**src/rtl/pc_unit_pkg.sv**
```systemverilog
// Shared constants for the PC stage: next-PC select codes, FSM states and
// the default reset / instruction-memory window addresses.
package pc_unit_pkg;

    localparam logic [1:0] NPC_SEQ = 2'b00;
    localparam logic [1:0] NPC_BR  = 2'b01;
    localparam logic [1:0] NPC_J   = 2'b10;
    localparam logic [1:0] NPC_JR  = 2'b11;

    typedef enum logic {
        ST_RUN  = 1'b0,
        ST_HALT = 1'b1
    } pc_state_e;

    localparam logic [31:0] DEF_RESET_PC = 32'h0000_3000;
    localparam logic [31:0] DEF_IMEM_LO  = 32'h0000_3000;
    localparam logic [31:0] DEF_IMEM_HI  = 32'h0000_6FFC;

endpackage

```
**src/rtl/pc_unit_npc_calc.sv**
```systemverilog
// Combinational next-PC target selection and fetch-address legality check.
module npc_calc
    import pc_unit_pkg::*;
#(
    parameter logic [31:0] IMEM_LO = DEF_IMEM_LO,
    parameter logic [31:0] IMEM_HI = DEF_IMEM_HI
) (
    input  logic [31:0] pc,
    input  logic [1:0]  npc_op,
    input  logic        br_cond,
    input  logic [31:0] br_offset,
    input  logic [25:0] j_index,
    input  logic [31:0] rs_val,
    output logic [31:0] npc,
    output logic        npc_legal
);

    logic [31:0] seq_pc;

    always_comb begin
        seq_pc = pc + 32'd4;
        npc    = seq_pc;
        case (npc_op)
            NPC_SEQ: npc = seq_pc;
            NPC_BR:  npc = br_cond ? (seq_pc + br_offset) : seq_pc;
            NPC_J:   npc = {seq_pc[31:28], j_index, 2'b00};
            NPC_JR:  npc = rs_val;
            default: npc = seq_pc;
        endcase
    end

    // Wrapped branch targets land outside the window, so no separate overflow case.
    always_comb begin
        npc_legal = (npc[1:0] == 2'b00) && (npc >= IMEM_LO) && (npc <= IMEM_HI);
    end

endmodule

```
**src/rtl/pc_unit.sv**
```systemverilog
// PC register, RUN/HALT fetch-error FSM and accepted-update counter for the
// single-cycle MIPS datapath.
module pc_unit
    import pc_unit_pkg::*;
#(
    parameter logic [31:0] RESET_PC = DEF_RESET_PC,
    parameter logic [31:0] IMEM_LO  = DEF_IMEM_LO,
    parameter logic [31:0] IMEM_HI  = DEF_IMEM_HI
) (
    input  logic        clk,
    input  logic        reset,
    input  logic        en,
    input  logic [1:0]  npc_op,
    input  logic        br_cond,
    input  logic [31:0] br_offset,
    input  logic [25:0] j_index,
    input  logic [31:0] rs_val,
    output logic [31:0] pc,
    output logic [31:0] pc_plus4,
    output logic [31:0] link_addr,
    output logic        addr_err,
    output logic [31:0] err_pc,
    output logic [31:0] upd_cnt
);

    pc_state_e   state_q, state_d;
    logic [31:0] pc_q, pc_d;
    logic        addr_err_q, addr_err_d;
    logic [31:0] err_pc_q, err_pc_d;
    logic [31:0] upd_cnt_q, upd_cnt_d;

    logic [31:0] npc;
    logic        npc_legal;

    npc_calc #(
        .IMEM_LO (IMEM_LO),
        .IMEM_HI (IMEM_HI)
    ) u_npc_calc (
        .pc        (pc_q),
        .npc_op    (npc_op),
        .br_cond   (br_cond),
        .br_offset (br_offset),
        .j_index   (j_index),
        .rs_val    (rs_val),
        .npc       (npc),
        .npc_legal (npc_legal)
    );

    // A stalled cycle never evaluates legality; HALT freezes everything.
    always_comb begin
        state_d    = state_q;
        pc_d       = pc_q;
        addr_err_d = addr_err_q;
        err_pc_d   = err_pc_q;
        upd_cnt_d  = upd_cnt_q;
        if (state_q == ST_RUN && en) begin
            if (npc_legal) begin
                pc_d      = npc;
                upd_cnt_d = upd_cnt_q + 32'd1;
            end else begin
                addr_err_d = 1'b1;
                err_pc_d   = npc;
                state_d    = ST_HALT;
            end
        end
    end

    always_ff @(posedge clk) begin
        if (reset) begin
            state_q    <= ST_RUN;
            pc_q       <= RESET_PC;
            addr_err_q <= 1'b0;
            err_pc_q   <= 32'd0;
            upd_cnt_q  <= 32'd0;
        end else begin
            state_q    <= state_d;
            pc_q       <= pc_d;
            addr_err_q <= addr_err_d;
            err_pc_q   <= err_pc_d;
            upd_cnt_q  <= upd_cnt_d;
        end
    end

    assign pc        = pc_q;
    assign pc_plus4  = pc_q + 32'd4;
    assign link_addr = pc_q + 32'd4;
    assign addr_err  = addr_err_q;
    assign err_pc    = err_pc_q;
    assign upd_cnt   = upd_cnt_q;

endmodule

```
**config.mk**
```make
export PLATFORM = ihp-sg13g2
export DESIGN_NAME = pc_unit
export DESIGN_NICKNAME = d
export VERILOG_FILES = /design/src/rtl/pc_unit_pkg.sv /design/src/rtl/pc_unit_npc_calc.sv /design/src/rtl/pc_unit.sv
export SDC_FILE = /design/constraint.sdc
export NUM_CORES = 1
export LEC_CHECK = 0
export BUFFER_PORTS_ARGS = -buffer_cell sg13g2_buf_4
export CORE_MARGIN = 25
export CORE_UTILIZATION = 25
export DETAILED_ROUTE_END_ITERATION = 7
export PLACE_DENSITY_LB_ADDON = 0.25
export SETUP_SLACK_MARGIN = 0.02
export SLEW_MARGIN = 20
export SYNTH_ARGS = -nofsm -noshare
export SYNTH_HDL_FRONTEND = slang
export SYNTH_SLANG_ARGS = --single-unit
```
**constraint.sdc**
```tcl
create_clock -name clk -period 8.92 [get_ports clk]
set_input_delay 0.892 -clock clk [delete_from_list [all_inputs] [get_ports clk]]
set_output_delay 0.892 -clock clk [all_outputs]
set_load 0.01 [all_outputs]
```
==> impl_metrics.json <==
{
  "outcome": "finished, violations left",
  "violations": "max-fanout violations",
  "synth-main-ff-cell": "dfrbpq_1",
  "critPathArrivalTime_ns": 5.33,
  "r2r-end": "err_pc[6]$_SDFFE_PP0P_",
  "critPathLaunchType": "register",
  "ys_top_cells_by_area": "dfrbpq_1, xnor2_1, o21ai_1, a21oi_1, nor2_1",
  "cts_hold_buf": 0,
  "holdPathStages": 2,
  "grt_overflow_total": 0,
  "grt_pass1_wl_um": 85700,
  "start_util": 0.254,
  "seq_area_frac_synth": 0.264,
  "wirelength_um": 59100,
  "path_class": "register to register",
  "critPathCaptureType": "register",
  "num_io_pins": 257,
  "ff2ff_setup_slack_ns": 3.78,
  "min_path_type": "register to register",
  "multi_input_area_mm2": 0.0112,
  "hold-path-endpoint": "err_pc[15]$_SDFFE_PP0P_",
  "fin_skew_ns": 0.00641,
  "place_inst": 1745,
  "worst_slack_ns": 3.78,
  "synth_top_area_share": 0.264,
  "dp_slack_ns": 3.68,
  "min_period_ns": 5.14,
  "cts_buffers": 17,
  "clk_latency_ns": 0.31,
  "syn-cell-area_mm2": 0.0180,
  "crit_fanout": 8,
  "synth_cell_types": 39,
  "whs_ns": 0.305,
  "hp-start": "err_pc[15]$_SDFFE_PP0P_",
  "dieArea_mm2": 0.101,
  "drv_fanout": 1,
  "cp.required_ns": 9.11,
  "antenna_cells": 0,
  "maxCapViolCount": 0,
  "portBuffers": 256,
  "cts_setup_buffers": 0,
  "fillers": 4852,
  "vias_per_cell": 6.16,
  "post_route_cells_drive_above_1_share": 0.167,
  "grt_pass1_vias": 11008,
  "die_w_um": 318,
  "yosys.area.top_type": "dfrbpq_1",
  "avgSynthCellArea_um2": 12.4,
  "gp_congestion": 0.550,
  "antenna_left": 0,
  "ir_drop_uv": 4720,
  "taps": 0,
  "cts_sinks": 97,
  "drc_errors": 0,
  "core_region_area_mm2": 0.0709,
  "fin_nets": 1860,
  "rows": 70,
  "metal3WireLength_um": 27400,
  "yosysWarnings": 1,
  "top_layer_used": "Metal5",
  "power.leakage_nw": 3130,
  "die_h_um": 318,
  "place.detailed.hpwl_um": 50300,
  "timing.fmax_ghz": 0.194,
  "dpl_cell_area_mm2": 0.0217,
  "wl_metal4_um": 1490,
  "worst_pin_slew_ns": 0.522,
  "max_slew_margin": 0.792,
  "post_cts_resize_count": 0,
  "r2r-start": "pc[4]$_SDFFE_PP0P_",
  "setup_viol": 0,
  "vias": 10949,
  "cts_max_path_buffers": 2,
  "wl_per_cell_um": 33.2,
  "ys_seq_elements": 97,
  "synthCells": 1449,
  "final_area_mm2": 0.0225,
  "slew_violations": 0,
  "antenna_found_initial": 0,
  "grt_max_degree": 17,
  "cts_tree": "done",
  "wl_metal2_um": 30200,
  "final.setup.tns_ns": 0,
  "clkTransAtPathRegs_ns": 0.03,
  "synthTopCellsByCount": "nor2_1, o21ai_1, buf_1, a21oi_1, nand2_1",
  "drtIter0Drc": 713,
  "power.density_mw_per_mm2": 52.5,
  "fin_cells": 1777,
  "reg2regPathDepth": 22,
  "first_pass_iters": 5,
  "track_usage": 0.0750,
  "min_period_over_period": 0.577,
  "area_growth_pct": 25.0,
  "cts-root-buf": "buf_8",
  "hold_violations": 0,
  "synth_most_common_cell": "nor2_1",
  "rsz0062_at_grt": "false",
  "register_area_mm2": 0.00475,
  "cts-htree-levels": 4
}
==> cell type report <==
type / count / share of cell area
tie: 97 / 0.0313
multi-input combinational: 1099 / 0.499
clock inverter: 15 / 0.00363
sequential: 97 / 0.211
inverter: 87 / 0.0211
timing repair buffer: 365 / 0.200
clock buffer: 17 / 0.0333
==> metal layers <==
metal   vias up  global-route usage
Metal1     5576                   -
Metal2     5123               0.181
Metal3      246               0.125
Metal4        4                   0
Metal5        -                   0
==> flip-flops by register name (all words and copies together) (netlist names) <==
name,flops
err_pc,32
pc,32
upd_cnt,32
addr_err,1
==> worst max path at each step <==
stage	slack [ns]	to	cells after the start	startpoint
6_report	3.78	err_pc[6]$_SDFFE_PP0P_	22	pc[4]$_SDFFE_PP0P_
5_1_grt	3.27	err_pc[6]$_SDFFE_PP0P_	22	pc[3]$_SDFFE_PP0P_
4_1_cts	3.75	err_pc[6]$_SDFFE_PP0P_	22	pc[3]$_SDFFE_PP0P_
3_5_place_dp	3.68	err_pc[6]$_SDFFE_PP0P_	21	br_offset[0]
3_3_place_gp	3.87	err_pc[6]$_SDFFE_PP0P_	22	br_offset[5]
2_1_floorplan	5.21	pc[14]$_SDFFE_PP0P_	21	br_offset[6]
==> stage by stage <==
| stage | total power (W) | util |
|---|---|---|
| global route | 0.00123 | 0.318 |
| global placement | 0.000759 | 0.306 |
| floorplan | 0.000692 | - |
| finish | 0.00118 | 0.318 |
| detailed placement | 0.000759 | 0.306 |
| CTS | 0.00119 | 0.318 |
==> cell families after synthesis <==
group / Yosys count / synth area share
and+or+nand+nor: 640 / 0.325
AOI/OAI and AO/OA: 327 / 0.185
buffers and inverters: 252 / 0.111
xor gates and xnor gates: 99 / 0.0798
DFF: 97 / 0.264
muxes: 33 / 0.0344
other: 1 / 0.000403
==> where the power goes <==
group,internal (W),switching (W)
Combinational,0.0000658,0.0000869
Clock,0.000274,0.000152
Sequential,0.000598,0.00000339
Total,0.000937,0.000242
==> cells in the final DEF (no fill, tap or decap), types with 31 or more instances in the layout <==
| cell type | instances |
|---|---|
| buf_4 | 256 |
| nor2_1 | 127 |
| o21ai_1 | 118 |
| buf_1 | 109 |
| a21oi_1 | 108 |
| nand2_1 | 102 |
| inv_1 | 101 |
| dfrbpq_1 | 97 |
| tiehi | 97 |
| xnor2_1 | 88 |
| nand3_1 | 55 |
| and2_1 | 55 |
| nand2b_1 | 53 |
| nor3_1 | 52 |
| nand4_1 | 46 |
| a22oi_1 | 40 |
| mux2_1 | 32 |
| a221oi_1 | 31 |
==> worst max-delay path: stages, from the launching register on <==
cell	delay, ns
dfrbpq_1	0.25
and4_1	0.27
buf_1	0.18
buf_1	0.18
nand3_1	0.36
nor2_2	0.25
nand2_1	0.14
xnor2_1	0.34
nor3_1	0.12
a22oi_1	0.28
a21oi_1	0.10
nor4_2	0.24
a21o_2	0.18
o21ai_1	0.09
xnor2_1	0.11
a221oi_1	0.21
nand4_1	0.39
o21ai_1	0.44
buf_1	0.27
buf_1	0.19
buf_1	0.18
mux2_1	0.19
nor2b_1	0.07
Note: power is estimated with default switching activity, not from simulation.
